File: src/rtl/onebc_ctrl_if.sv
// onebc_ctrl_if: program-ROM and datapath bus of the 1-bit computer sequencer.
// master = sequencer side, slave = ROM/datapath side.
interface onebc_ctrl_if #(
    parameter int PC_W = 8
);
    logic [PC_W-1:0] rom_addr_o;
    logic [7:0]      rom_data_i;
    logic            rr_i;
    logic            exec_o;
    logic [3:0]      op_o;
    logic [3:0]      io_addr_o;

    modport master (
        output rom_addr_o, exec_o, op_o, io_addr_o,
        input  rom_data_i, rr_i
    );

    modport slave (
        input  rom_addr_o, exec_o, op_o, io_addr_o,
        output rom_data_i, rr_i
    );
endinterface

File: src/rtl/onebc_ctrl.sv
// onebc_ctrl: fetch/decode sequencer for the 1-bit computer.
// Define ONEBC_CTRL_STACK_EN to build the one-entry JSR/RTN return register.
module onebc_ctrl #(
    parameter int PC_W = 8
) (
    input  logic         clk_i,
    input  logic         arst_ni,
    input  logic         run_i,
    output logic         halt_o,
    onebc_ctrl_if.master bus
);

    typedef enum logic [2:0] {
        IDLE,
        FETCH,
        DECODE,
        OPFETCH,
        OPLOAD,
        HALT
    } state_t;

    localparam logic [PC_W-1:0] ONE = PC_W'(1);
    localparam logic [PC_W-1:0] TWO = PC_W'(2);

    state_t          state;
    logic [PC_W-1:0] pc;
    logic            exec_q;
    logic [3:0]      op_q;
    logic [3:0]      addr_q;
    logic            halt_q;

`ifdef ONEBC_CTRL_STACK_EN
    logic [PC_W-1:0] ret_q;
    logic            ret_v;
    logic            jsr_q;
`endif

    logic [3:0] opc;
    logic       is_dp;
    logic       is_skz;
    logic       is_jmp;
    logic       is_rtn;
    logic       is_hlt;

    assign opc    = bus.rom_data_i[7:4];
    assign is_dp  = (opc <= 4'hA);
    assign is_jmp = (opc == 4'hB) || (opc == 4'hC);
    assign is_skz = (opc == 4'hD);
    assign is_rtn = (opc == 4'hE);
    assign is_hlt = (opc == 4'hF);

    always_ff @(posedge clk_i or negedge arst_ni) begin
        if (!arst_ni) begin
            state  <= IDLE;
            pc     <= '0;
            exec_q <= 1'b0;
            op_q   <= '0;
            addr_q <= '0;
            halt_q <= 1'b0;
`ifdef ONEBC_CTRL_STACK_EN
            ret_q  <= '0;
            ret_v  <= 1'b0;
            jsr_q  <= 1'b0;
`endif
        end else begin
            exec_q <= 1'b0;
            unique case (state)
                IDLE: begin
                    if (run_i) state <= FETCH;
                end
                FETCH: state <= DECODE;
                DECODE: begin
                    state <= run_i ? FETCH : IDLE;
                    unique case (1'b1)
                        is_dp: begin
                            op_q   <= opc;
                            addr_q <= bus.rom_data_i[3:0];
                            exec_q <= 1'b1;
                            pc     <= pc + ONE;
                        end
                        is_skz: pc <= bus.rr_i ? pc + ONE : pc + TWO;
                        is_jmp: begin
                            pc    <= pc + ONE;
                            state <= OPFETCH;
`ifdef ONEBC_CTRL_STACK_EN
                            jsr_q <= (opc == 4'hB);
`endif
                        end
                        is_rtn: begin
`ifdef ONEBC_CTRL_STACK_EN
                            if (ret_v) begin
                                pc    <= ret_q;
                                ret_v <= 1'b0;
                            end else begin
                                pc <= pc + ONE;
                            end
`else
                            pc <= pc + ONE;
`endif
                        end
                        is_hlt: begin
                            state  <= HALT;
                            halt_q <= 1'b1;
                        end
                    endcase
                end
                OPFETCH: state <= OPLOAD;
                OPLOAD: begin
                    // pc still points at the operand word here
                    pc    <= PC_W'(bus.rom_data_i);
                    state <= run_i ? FETCH : IDLE;
`ifdef ONEBC_CTRL_STACK_EN
                    if (jsr_q) begin
                        ret_q <= pc + ONE;
                        ret_v <= 1'b1;
                    end
`endif
                end
                HALT: state <= HALT;
                default: state <= IDLE;
            endcase
        end
    end

    assign bus.rom_addr_o = pc;
    assign bus.exec_o     = exec_q;
    assign bus.op_o       = op_q;
    assign bus.io_addr_o  = addr_q;
    assign halt_o         = halt_q;

endmodule

File: src/flat_wrapper.sv
// flat-port wrapper written by rule: the top's interface ports become plain ports
module onebc_ctrl_flat 
#(
    parameter int PC_W = 8
)
  (clk_i, arst_ni, run_i, halt_o, bus_rom_addr_o, bus_exec_o, bus_op_o, bus_io_addr_o, bus_rom_data_i, bus_rr_i);
  onebc_ctrl_if #(.PC_W(PC_W)) bus_i ();
  input  logic clk_i;
  input  logic arst_ni;
  input  logic run_i;
  output logic halt_o;
  output wire logic [$bits(bus_i.rom_addr_o)-1:0] bus_rom_addr_o;
  output wire logic [$bits(bus_i.exec_o)-1:0] bus_exec_o;
  output wire logic [$bits(bus_i.op_o)-1:0] bus_op_o;
  output wire logic [$bits(bus_i.io_addr_o)-1:0] bus_io_addr_o;
  input wire logic [$bits(bus_i.rom_data_i)-1:0] bus_rom_data_i;
  input wire logic [$bits(bus_i.rr_i)-1:0] bus_rr_i;
  assign bus_rom_addr_o = bus_i.rom_addr_o;
  assign bus_exec_o = bus_i.exec_o;
  assign bus_op_o = bus_i.op_o;
  assign bus_io_addr_o = bus_i.io_addr_o;
  assign bus_i.rom_data_i = bus_rom_data_i;
  assign bus_i.rr_i = bus_rr_i;
  onebc_ctrl #(.PC_W(PC_W)) u_core (.clk_i(clk_i), .arst_ni(arst_ni), .run_i(run_i), .halt_o(halt_o), .bus(bus_i));
endmodule
File: config.mk
export PLATFORM = asap7
export DESIGN_NAME = onebc_ctrl_flat
export DESIGN_NICKNAME = d
export VERILOG_FILES = /design/src/rtl/onebc_ctrl_if.sv /design/src/rtl/onebc_ctrl.sv /design/src/flat_wrapper.sv
export SDC_FILE = /design/constraint.sdc
export NUM_CORES = 1
export LEC_CHECK = 0
export ABC_CLOCK_PERIOD_IN_PS = 530
export BUFFER_PORTS_ARGS = -buffer_cell BUFx2_ASAP7_75t_R
export CAP_MARGIN = 30
export CORE_MARGIN = 1.5
export CORE_UTILIZATION = 40
export CORNER = WC
export CTS_CLUSTER_SIZE = 16
export DETAILED_ROUTE_END_ITERATION = 16
export GPL_TIMING_DRIVEN = 0
export PLACE_DENSITY = 0.67
export SYNTH_ARGS = -nofsm -noshare
export SYNTH_HDL_FRONTEND = slang
export SYNTH_SLANG_ARGS = --single-unit
export TNS_END_PERCENT = 1
File: constraint.sdc
# times in ps, capacitances in fF
create_clock -name clk_i -period 530 [get_ports clk_i]
set_input_delay 106 -clock clk_i [delete_from_list [all_inputs] [get_ports clk_i]]
set_output_delay 106 -clock clk_i [all_outputs]
set_load 0.5 [all_outputs]
; After elaboration in Yosys (flattened, before gate mapping)
; Cells that the tools add are included.
[word_totals]
register_bits = 21
latchBits = 0
mem_bits_rw = 0
rom_bits = 0
inputBits = 12
out_inout_bits = 18
elab_cells = 37
mem_count = 0
[op_classes]
n_addsub = 2
n_mul = 0
n_div = 0
magnitude_cmp = 1
n_eq_ne = 12
n_shift = 0
n_mux = 9
n_bitwise = 0
reduce_logical = 7
[ops]
columns = operator, count
row1 = case mux 8 bit (2 select lines), 2
row2 = "equality test 4 bit, second input constant", 5
row3 = case mux 3 bit (6 select lines), 1
row4 = "adder 8 x 1 -> 8 bit, second input constant", 1
row5 = "adder 8 x 2 -> 8 bit, second input constant", 1
row6 = two-way mux 8 bit, 1
row7 = "equality test 3 x 2 -> 1 bit, second input constant", 2
row8 = "equality test 3 bit, second input constant", 2
row9 = case mux 3 bit (2 select lines), 1
row10 = AND reduction 2 bit, 3
row11 = "less-or-equal comparator 4 bit, second input constant", 1
row12 = "equality test 3 x 1 -> 1 bit, second input constant", 1
row13 = zero test 3 bit, 1
row14 = two-way mux 1 bit, 3
row15 = two-way mux 3 bit, 1
row16 = "inequality test 3 x 2 -> 1 bit, second input constant", 1
row17 = OR reduction 3 bit, 1
row18 = "inequality test 2 bit, second input constant", 1
row19 = nonzero test 2 bit, 1
row20 = logical OR 1 bit, 1

; Logic depth before layout (Yosys ltp)
; Gate-level depths: netlist of run 1.
[depth]
depth_word = 5
depth_mapped = 7

; Worst setup path before layout of run 1
; No wires, ideal clock.
[synth_path]
path_kind = register to register
startpoint = register u_core.state[2]
endpoint = register u_core.pc[3] (netlist: u_core.bus.rom_addr_o[3])
setup_time_ps = 32.4
arrival_ps = 357.1
required_time_ps = 497.6
slack_ps = 140.5
stages_incl_launch_ff = 7
path_buffers = 1
path_cell_list = DFFASRHQNx1 > INVx2 > OR3x1 > OAI21x1 > AO21x1 > OA211x2 > BUFx6f
[synth_between]
elab_chain_len = 3
elab_cells_between_ends = 6
[synth_lines]
columns = element, line_no
row1 = "start, declared", onebc_ctrl.sv:25  ; state_t state;
row2 = "start signal, assigned", onebc_ctrl.sv:73  ; state <= run_i ? FETCH : IDLE;
row3 = "start signal, assigned", onebc_ctrl.sv:111  ; state <= run_i ? FETCH : IDLE;
row4 = equality test 3 x 2 -> 1 bit / equality test 3 bit (equally long branches), onebc_ctrl.sv:67  ; unique case (state)
row5 = inequality test 3 x 2 -> 1 bit (no source line) / nonzero test 2 bit (equally long branches), n/a
row6 = AND reduction 2 bit (no source line), n/a
row7 = "end signal, assigned", onebc_ctrl.sv:79  ; pc <= pc + ONE;
row8 = "end signal, assigned", onebc_ctrl.sv:81  ; is_skz: pc <= bus.rr_i ? pc + ONE : pc + TWO;
row9 = "end signal, assigned", onebc_ctrl.sv:83  ; pc <= pc + ONE;
row10 = "end, declared", onebc_ctrl.sv:26  ; logic [PC_W-1:0] pc;
; Parallel ways exist; a longest one is shown, timed or not.
; A chain may end at the register's enable or synchronous reset.

; Worst setup path in the final report of run 1
; Same ends and word-level chain as after synthesis.

==> summary.txt, run 1 <==
Run status
  • Outcome: finished clean

Synthesis
  • Top_reg_cell synth: DFFASRHQNx1
  • Synthesized area per cell: 0.133 um^2
  • Post-Syn Area: 18.6 um^2
  • Seq/Total Area, Yosys: 42.7%
  • Ys async rst share: 100%
  • Synth unique cells: 34
  • Synthesis-stage register bit count: 21
  • Cells after synthesis: 140
  • Synth warn: 1

Setup path
  • Buffers & Inverters on Critical Path: 2
  • Slowest cell on crit path: DFFASRHQNx1
  • CP delay by family, top: compound AO/OA/AOI/OAI gates
  • Worst path arrival time: 482 ps
  • Largest stage delay, worst path: 126 ps
  • Startpoint types: flop
  • Crit Path Category: reg2reg
  • Req. time, crit path: 578 ps
  • Worst Path Max Fanout: 8
  • Worst Setup End Kind: flop
  • Critical path cell sequence: INVx2, OR3x1, OAI21x1, AO21x1, OA211x2, BUFx6f

Pwr
  • Pleak: 0.222 uW
  • Power Total: 200 uW
  • Worst vdd ir: 1.39 mV
  • Pwr dens: 8630 nW/um^2

Clock tree
  • Root Driver: BUFx2
  • CTS tree: done
  • Hold-fix buffers, CTS: 0
  • H-Tree Depth: 1
  • Number of buffers created by CTS: 3
  • Cts repair resizes: 0
  • Clock sink total: 21
  • Setup Buffers After CTS: 0
  • Clock slew at reported path FFs: 60 ps
  • Clk buf depth: 2
  • Clock Latency Late Sink: 69 ps

Timing
  • RSZ-0062 raised after global routing: false
  • Setup-failing EPs final: 0
  • Final Hold Fails: 0
  • Fin crit share: 81.8%
  • Slew headroom: 55.9%
  • Sum of negative setup slack: 0 ps
  • Layout Skew: 4.13 ps
  • Period minus WS final: 433 ps
  • Max Slew Vio Count: 0
  • Worst-margin pin slew: 141 ps
  • FMAX: 2.31 GHz
  • Hold_ws: 44.2 ps

Layout
  • Share of cells above drive strength 1: 36.8%
  • Fin area: 23.2 um^2
  • Area grow syn2layout: 24.6%
  • Nets: 203
  • # diodes: 0
  • Utilization after layout: 52.7%
  • Fillers: 253

Global routing
  • First-pass GRT wire length: 633 um
  • Largest net degree at the start of global routing: 22
  • GRT Residual Overflow: 0
  • GRT Util Overall: 5.06%
  • Vias in the first global route: 1340

Die
  • I/O pin cnt: 30
  • FP Rows: 24
  • Die width: 9.83 um
  • Overall die area: 96.5 um^2
  • Starting Density: 42.3%
  • Core footprint: 44.1 um^2
  • Die H: 9.83 um

Detailed routing
  • Antenna Nets Post-Route: 0
  • DR pass1 iterations: 2
  • Via density: 6.04
  • DR WL/cell: 1.65 um
  • Total wire length: 392 um
  • Iteration-0 DRC Markers: 34
  • DR vias: 1437
  • DR DRC count: 0

Worst hold path
  • Worst hold path type: in2async

Place
  • Global placement routability congestion: 0.486
  • Post-DP HPWL: 304 um
  • Post-placement cell area: 22.8 um^2
  • Count of input and output buffers: 26

Flow run
  • Max-cap violations: 0
[cells in the final DEF, fill, tap and decap left out, types with 5 or more instances in the layout]
cell	synthesis	final
BUFx2	1	30
INVx1	24	24
AO21x1	23	23
DFFASRHQNx1	21	21
TIEHIx1	1	21
OA21x2	11	11
AND2x2	9	9
AND3x1	7	7
NAND2x1	5	5
[power by group]
part	switching, uW	leakage, uW	total [uW]	internal, uW
registers	11.9	0.0481	70.7	58.8
clock network	11.6	0.00707	22.3	10.8
logic	48.8	0.167	107	58.4
[kinds of logic (layout without fill, tap and decap cells)]
logic type | Yosys count | after routing | synth area share (%)
buffers and inverters | 32 | 62 | 9.55
other | 1 | 21 | 0.235
flip-flops | 21 | 21 | 42.7
AND/OR/NAND/NOR | 37 | 37 | 19.0
AO/OA/AOI/OAI | 49 | 49 | 28.5
[layer usage]
layer	vias to the layer above	wire length, um	share of wire [%]	GRT usage [%]
M3	83	182	46	9.29
M6	0	0	0	0
M2	779	152	39	11.6
M7	-	0	0	0
M5	0	22	5.6	2.48
M4	21	35	8.9	1.45
M1	554	-	-	-
[per-stage QoR]
step	setup WS, ps	instances
after global placement	103	234
after global routing	82.9	238
after floorplan	141	160
after CTS	96.4	238
after detailed placement	104	234
final	96.7	238
[cells in the mapped netlist, types with 2 or more instances]
cell type | n | area, um^2
INVx1 | 24 | 1.05
AO21x1 | 23 | 2.01
DFFASRHQNx1 | 21 | 7.96
OA21x2 | 11 | 1.12
AND2x2 | 9 | 0.787
AND3x1 | 7 | 0.612
NAND2x1 | 5 | 0.437
OA211x2 | 3 | 0.350
OR3x1 | 3 | 0.262
OR4x1 | 3 | 0.306
AO22x1 | 2 | 0.262
BUFx3 | 2 | 0.175
BUFx6f | 2 | 0.292
INVx2 | 2 | 0.117
NOR2x1 | 2 | 0.175
OAI21x1 | 2 | 0.233
OR2x2 | 2 | 0.175
[worst register-to-register path: stages (launching register included)]
cell         delay [ps]
DFFASRHQNx1         126
INVx2                35
OR3x1                76
OAI21x1              70
AO21x1               40
OA211x2              41
BUFx6f               24
[final cells by class]
cell class / count / area [um^2] / area share (%)
multi-input combinational: 86 / 8.85 / 38.1
sequential: 21 / 7.96 / 34.3
timing repair buffer: 26 / 1.90 / 8.16
tap: 48 / 1.40 / 6.03
inverter: 27 / 1.24 / 5.34
tie: 21 / 0.919 / 3.95
buffer: 5 / 0.539 / 2.32
clock buffer: 4 / 0.423 / 1.82
[state kept, by name (all words and copies together) (netlist names)]
register               cells
u_core.halt_o              1
u_core.bus.io_addr_o       4
u_core.bus.rom_addr_o      8
u_core.bus.op_o            4
u_core.state               3
u_core.bus.exec_o          1
[worst paths after layout]
check                      slack, ps  cells after the start         startpoint                       end
max in group asynchronous        447                      1            arst_ni           u_core.state[1]
max reg2reg                       97                      6    u_core.state[2]  u_core.bus.rom_addr_o[3]
min reg2reg                       98                      2      u_core.halt_o             u_core.halt_o
min in group clk_i                55                      2  bus_rom_data_i[1]   u_core.bus.io_addr_o[1]
min                               44                      1            arst_ni   u_core.bus.io_addr_o[1]
max                               97                      6    u_core.state[2]  u_core.bus.rom_addr_o[3]
No activity file was read; power rests on OpenSTA's default activity.
==> run 2: changes to the inputs <==
--- a/config.mk
+++ b/config.mk
@@ -5,7 +5,7 @@
 export SDC_FILE = /design/constraint.sdc
 export NUM_CORES = 1
 export LEC_CHECK = 0
-export ABC_CLOCK_PERIOD_IN_PS = 530
+export ABC_CLOCK_PERIOD_IN_PS = 390
 export BUFFER_PORTS_ARGS = -buffer_cell BUFx2_ASAP7_75t_R
 export CAP_MARGIN = 30
 export CORE_MARGIN = 1.5
@@ -14,7 +14,7 @@
 export CTS_CLUSTER_SIZE = 16
 export DETAILED_ROUTE_END_ITERATION = 16
 export GPL_TIMING_DRIVEN = 0
-export PLACE_DENSITY = 0.67
+export PLACE_DENSITY = 0.69
 export SYNTH_ARGS = -nofsm -noshare
 export SYNTH_HDL_FRONTEND = slang
 export SYNTH_SLANG_ARGS = --single-unit
==> constraint.sdc (replaced) <==
# times in ps, capacitances in fF
create_clock -name clk_i -period 390 [get_ports clk_i]
set_input_delay 78 -clock clk_i [delete_from_list [all_inputs] [get_ports clk_i]]
set_output_delay 78 -clock clk_i [all_outputs]
set_load 0.5 [all_outputs]
==> summary.txt, run 2 (synthesized netlist as in run 1, its figures left out) <==
Run status
  • Outcome: finished clean

Die
  • I/O pin cnt: 30 (unchanged)
  • Starting Density: 42.3% (unchanged)
  • Die width: 9.83 um (unchanged)
  • Overall die area: 96.5 um^2 (unchanged)
  • Die H: 9.83 um (unchanged)
  • Core footprint: 44.1 um^2 (unchanged)
  • FP Rows: 24 (unchanged)

Pwr
  • Power Total: 270 uW (+35%)
  • Sw Share: 36.4% (+0.38 points)
  • Internal power: 172 uW (+34%)
  • Gate power share: 56.4% (+2.8 points)
  • Clk pwr share: 8.7% (-2.4 points)
  • Sequential share of power: 34.9% (-0.4 points)
  • Pleak: 0.225 uW (+1.1%)
  • Worst vdd ir: 2.41 mV (+73%)
  • Switching Power: 98.5 uW (+36%)
  • Pwr dens: 11600 nW/um^2 (+34%)

Setup path
  • Crit Path Category: reg2reg
  • Worst Setup End Kind: flop
  • CP delay by family, top: flip-flops
  • Critical path cell sequence: BUFx2, OR3x2, BUFx4f, AND2x2, OA21x2, AO21x1
  • Req. time, crit path: 460 ps (-118 ps)
  • Slowest cell on crit path: DFFASRHQNx1
  • Buffers & Inverters on Critical Path: 2 (unchanged)
  • Largest stage delay, worst path: 110 ps (-16 ps)
  • Worst path arrival time: 448 ps (-34 ps)
  • Worst Path Max Fanout: 10 (+2)
  • Startpoint types: flop

Place
  • Cells after DPL: 234 (unchanged)
  • Count of input and output buffers: 26 (unchanged)
  • Post-DP HPWL: 307 um (+0.95%)
  • Global placement routability congestion: 0.497 (+2.4%)
  • Place WS: -34.8 ps (-139 ps)
  • Post-placement cell area: 22.8 um^2 (unchanged)

Global routing
  • First-pass GRT wire length: 632 um (-0.16%)
  • Largest net degree at the start of global routing: 22 (unchanged)
  • GRT Residual Overflow: 0 (unchanged)
  • Vias in the first global route: 1316 (-1.8%)
  • GRT Util Overall: 4.95% (-0.11 points)

Clock tree
  • Clock sink total: 21 (unchanged)
  • Hold-fix buffers, CTS: 0 (unchanged)
  • Clock slew at reported path FFs: 57 ps (-3 ps)
  • CTS tree: done
  • H-Tree Depth: 1 (unchanged)
  • Root Driver: BUFx2
  • Number of buffers created by CTS: 3 (unchanged)
  • Clk buf depth: 2 (unchanged)
  • Clock Latency Late Sink: 70 ps (about the same)

Timing
  • Fin crit share: 97.0% (+15 points)
  • Hold_ws: 18.8 ps (-25.4 ps)
  • RSZ-0062 raised after global routing: false
  • Final Hold Fails: 0 (unchanged)
  • FMAX: 2.64 GHz (+15%)
  • Worst-margin pin slew: 144 ps (+2.49 ps)
  • Slew headroom: 55.1% (-0.78 points)
  • Setup ws final: 11.8 ps (-84.8 ps)
  • Max Slew Vio Count: 0 (unchanged)
  • Layout Skew: 6.29 ps (+2.17 ps)
  • Period minus WS final: 378 ps (-55.2 ps)
  • Setup-failing EPs final: 0 (unchanged)

Layout
  • Fin area: 23.4 um^2 (+0.69%)
  • Commonest non-fill, non-tap cells in the layout: 33 x BUFx2, 24 x INVx1, 22 x AO21x1
  • Commonest non-fill, non-tap cell in the layout: BUFx2
  • Fillers: 236 (-6.7%)
  • Share of cells above drive strength 1: 38.9% (+2.0 points)
  • # diodes: 0 (unchanged)
  • Footprint of the multi-input gates: 8.88 um^2 (+0.33%)
  • Nets: 206 (+1.5%)
  • Flip-flop and latch area: 7.96 um^2 (unchanged)
  • Final cell count without fillers: 241 (+1.3%)
  • Area grow syn2layout: 25.5%
  • Max FFs per register: 8 (unchanged)

Worst hold path
  • Worst hold path type: in2async

Detailed routing
  • Antenna Nets Post-Route: 0 (unchanged)
  • Via density: 5.92 (-1.9%)
  • DR vias: 1427 (-0.70%)
  • DR DRC count: 0 (unchanged)
  • DR pass1 iterations: 2 (unchanged)
  • DR WL/cell: 1.63 um (-0.74%)
  • Total wire length: 394 um (+0.51%)
  • Iteration-0 DRC Markers: 17 (-50%)

Flow run
  • Max-cap violations: 0 (unchanged)
run 2: cell count changes in the layout (fill, tap and decap cells not counted), sizes merged:
cell  before  now
BUF       35   38
run 2: final cells by class:
class	instances	area share (%)
multi-input combinational	86	38.0
sequential	21	34.0
timing repair buffer	29	9.10
tap	48	5.99
inverter	27	5.30
tie	21	3.93
buffer	5	2.43
clock buffer	4	1.25
run 2: per-stage QoR:
stage               utilization, %  TNS (ps)
finish                        53.0         0
global placement              51.7     -45.7
floorplan                        -         0
global route                  53.0         0
CTS                           52.8         0
detailed placement            51.7     -70.0
run 2: power by group through the flow:
stage / clock, uW / combinational, uW / sequential [uW]
final: 23.5 / 152 / 94.3
after global routing: 25.3 / 161 / 96.2
after CTS: 24.2 / 152 / 94.6
after detailed placement: 0 / 146 / 97.5
after global placement: 0 / 144 / 96.7
after floorplan: 0 / 112 / 95.1
run 2: final timing paths:
| kind | from | to | slack (ps) | cells after the start |
|---|---|---|---|---|
| worst max-delay path | u_core.state[2] | u_core.bus.rom_addr_o[1] | 12 | 6 |
| worst min-delay path | arst_ni | u_core.bus.exec_o | 19 | 1 |
| worst max register to register | u_core.state[2] | u_core.bus.rom_addr_o[1] | 12 | 6 |
| worst min register to register | u_core.halt_o | u_core.halt_o | 99 | 2 |
| max in group asynchronous | arst_ni | u_core.bus.rom_addr_o[6] | 333 | 1 |
| min in group clk_i | bus_rom_data_i[6] | u_core.bus.op_o[2] | 31 | 2 |
run 2: what timing repair did:
action | in CTS | in global routing
resized for setup | 1 | 2
setup buffers | 2 | 1
cloned | 0 | 0
pin swaps | 1 | 0
setup endpoints to repair | 8 | 13
run 2: per-layer routing:
layer | routed length, um | GRT usage (%)
M5 | 12 | 1.54
M2 | 155 | 10.9
M4 | 34 | 1.78
M7 | 0 | 0
M3 | 191 | 9.90
M6 | 0 | 0
==> run 3: changes to the inputs <==
--- a/config.mk
+++ b/config.mk
@@ -6,15 +6,15 @@
 export NUM_CORES = 1
 export LEC_CHECK = 0
 export ABC_CLOCK_PERIOD_IN_PS = 390
-export BUFFER_PORTS_ARGS = -buffer_cell BUFx2_ASAP7_75t_R
 export CAP_MARGIN = 30
 export CORE_MARGIN = 1.5
 export CORE_UTILIZATION = 40
 export CORNER = WC
 export CTS_CLUSTER_SIZE = 16
 export DETAILED_ROUTE_END_ITERATION = 16
+export DONT_BUFFER_PORTS = 1
 export GPL_TIMING_DRIVEN = 0
-export PLACE_DENSITY = 0.69
+export PLACE_DENSITY = 0.63
 export SYNTH_ARGS = -nofsm -noshare
 export SYNTH_HDL_FRONTEND = slang
 export SYNTH_SLANG_ARGS = --single-unit
==> summary.txt, run 3 (synthesized netlist as in run 1, its figures left out) <==
Setup path
  • Reg2reg start: u_core.state[2]
  • Worst r2r dst: u_core.bus.rom_addr_o[1]
  • Req. time, crit path: 464 ps (+4 ps)
  • Worst Path Max Fanout: 10 (unchanged)
  • Worst path arrival time: 458 ps (+10 ps)
  • Worst Setup End Kind: flop
  • Reg2reg setup slack: 6 ps (-6 ps)
  • Startpoint types: flop
  • Crit Path Category: reg2reg
  • Reg2Reg Depth: 6 (unchanged)

Pwr
  • Sw Share: 37.9% (+1.5 points)
  • Clk pwr share: 9.6% (+0.9 points)
  • Sequential share of power: 37.6% (+2.7 points)
  • Worst vdd ir: 2.21 mV (-8.3%)
  • Internal power: 156 uW (-9.0%)
  • Pleak: 0.200 uW (-11%)
  • Pwr dens: 11500 nW/um^2 (-0.85%)
  • Gate power share: 52.8% (-3.6 points)
  • Switching Power: 95.5 uW (-3.1%)
  • Power Total: 252 uW (-6.8%)

Die
  • FP Rows: 24 (unchanged)
  • Starting Density: 42.3% (unchanged)
  • I/O pin cnt: 30 (unchanged)
  • Overall die area: 96.5 um^2 (unchanged)
  • Core footprint: 44.1 um^2 (unchanged)
  • Die width: 9.83 um (unchanged)
  • Die H: 9.83 um (unchanged)

Layout
  • Nets: 187 (-9.2%)
  • Share of cells above drive strength 1: 32.2% (-6.7 points)
  • Area grow syn2layout: 17.9%
  • Final cell count without fillers: 222 (-7.9%)
  • Utilization after layout: 49.8% (-3.2 points)
  • # diodes: 0 (unchanged)
  • Commonest non-fill, non-tap cell in the layout: INVx1
  • Max FFs per register: 8 (unchanged)
  • Commonest non-fill, non-tap cells in the layout: 24 x INVx1, 22 x AO21x1, 21 x DFFASRHQNx1, 21 x TIEHIx1, 14 x BUFx2
  • Fillers: 240 (+1.7%)

Place
  • Global placement routability congestion: 0.503 (+1.3%)
  • Cells after DPL: 208 (-11%)
  • Place WS: -40.2 ps (-5.45 ps)
  • Count of input and output buffers: 0 (-100%)
  • Post-DP HPWL: 300 um (-2.3%)

Clock tree
  • Clk buf depth: 2 (unchanged)
  • Clock Latency Late Sink: 74 ps (+4 ps)
  • H-Tree Depth: 1 (unchanged)
  • CTS tree: done
  • Clock sink total: 21 (unchanged)
  • Clock slew at reported path FFs: 64 ps (+8 ps)
  • Number of buffers created by CTS: 3 (unchanged)
  • Root Driver: BUFx2

Detailed routing
  • Antenna Nets Post-Route: 0 (unchanged)
  • DR pass1 iterations: 2 (unchanged)
  • Iteration-0 DRC Markers: 17 (unchanged)
  • DR WL/cell: 1.79 um (+9.7%)
  • M4 WL: 51 um (+50%)
  • Routed wl M3: 190 um (-0.52%)
  • DR vias: 1424 (-0.21%)
  • WL M2: 142 um (-8.4%)
  • DR DRC count: 0 (unchanged)
  • Via density: 6.41 (+8.3%)
  • Total wire length: 398 um (+1.0%)

Timing
  • Layout Skew: 9.12 ps (+2.82 ps)
  • Worst-margin pin slew: 146 ps (+1.75 ps)
  • Final Hold Fails: 0 (unchanged)
  • Slew headroom: 54.5% (-0.55 points)
  • Fin crit share: 98.5% (+1.5 points)
  • RSZ-0062 raised after global routing: true
  • Setup-failing EPs final: 0 (unchanged)
  • Period minus WS final: 384 ps (+5.81 ps)
  • Max Slew Vio Count: 0 (unchanged)
  • Setup ws final: 6.03 ps (-5.81 ps)
  • FMAX: 2.60 GHz (-1.5%)

Global routing
  • First-pass GRT wire length: 633 um (+0.16%)
  • M4 Use GR: 2.73% (+0.95 points)
  • Largest net degree at the start of global routing: 22 (unchanged)
  • GRT Residual Overflow: 0 (unchanged)
  • Busiest grt layer: M2
  • GRT Util Overall: 5.01% (+0.060 points)
  • GRT M3 Usage: 9.58% (-0.32 points)
  • Vias in the first global route: 1308 (-0.61%)
  • GR Util M2: 10.8% (-0.050 points)

Worst hold path
  • Worst hold path type: in2async

Flow run
  • Max-cap violations: 0 (unchanged)

Run status
  • Outcome: finished clean
==> run 3: worst max-delay path: stages, from the launching register on <==
cell and delay (ps):
DFFASRHQNx1 114, BUFx2 50, OR3x2 68, BUFx3 48, AND2x2 37, OA21x2 36
AO21x1 33
==> run 3: metal layers <==
metal  part of all wire [%]  vias to the layer above
M1                        -                      522
M2                       36                      789
M3                       48                       96
M4                       13                       17
M5                      3.3                        0
M6                        0                        0
M7                        0                        -
==> run 3: layout make-up <==
cell class                      count  area (um^2)  area share (%)
Clock buffer                        3        0.219           0.995
Tap cell                           48         1.40            6.37
Inverter                           27         1.24            5.64
Timing Repair Buffer               10        0.729            3.32
Multi-Input combinational cell     86         8.88            40.4
Tie cell                           21        0.919            4.18
Clock inverter                      1       0.0875           0.398
Sequential cell                    21         7.96            36.2
Buffer                              5        0.539            2.46
==> run 3: worst max-delay path by stage <==
stage,start,slack [ps],to,cells after the start
6_report,u_core.state[2],6,u_core.bus.rom_addr_o[1],6
5_1_grt,u_core.bus.rom_addr_o[1],-3,u_core.bus.rom_addr_o[7],5
4_1_cts,u_core.state[0],7,u_core.bus.op_o[3],5
3_5_place_dp,u_core.state[2],-40,u_core.bus.rom_addr_o[3],6
3_3_place_gp,u_core.state[2],-39,u_core.bus.rom_addr_o[3],6
2_1_floorplan,u_core.state[2],0.5,u_core.bus.rom_addr_o[3],6
==> run 3: timing repair <==
action	4_1_cts	5_1_grt
setup buffers	2	2
hold buffers	5	1
pin swaps	1	0
gates resized for setup	2	0
endpoints found under the setup margin	8	8
endpoints found under the hold margin	25	1
==> run 3: metrics by stage <==
| step | hold WS [ps] | cell area (um^2) | TNS, ps |
|---|---|---|---|
| after global routing | 10.4 | 22.0 | -3.29 |
| final | 14.6 | 22.0 | 0 |
| after global placement | 50.4 | 20.9 | -109 |
| after detailed placement | 50.6 | 20.9 | -142 |
| after floorplan | 49.8 | 19.5 | 0 |
| after CTS | 2.05 | 21.8 | 0 |
==> run 3: power by group through the flow <==
stage | sequential (uW) | combinational [uW] | clock, uW
after detailed placement | 97.8 | 125 | 0
final | 94.7 | 133 | 24.2
after global placement | 97.6 | 123 | 0
after CTS | 95.0 | 132 | 24.5
after global routing | 96.1 | 140 | 26.3
after floorplan | 95.1 | 112 | 0
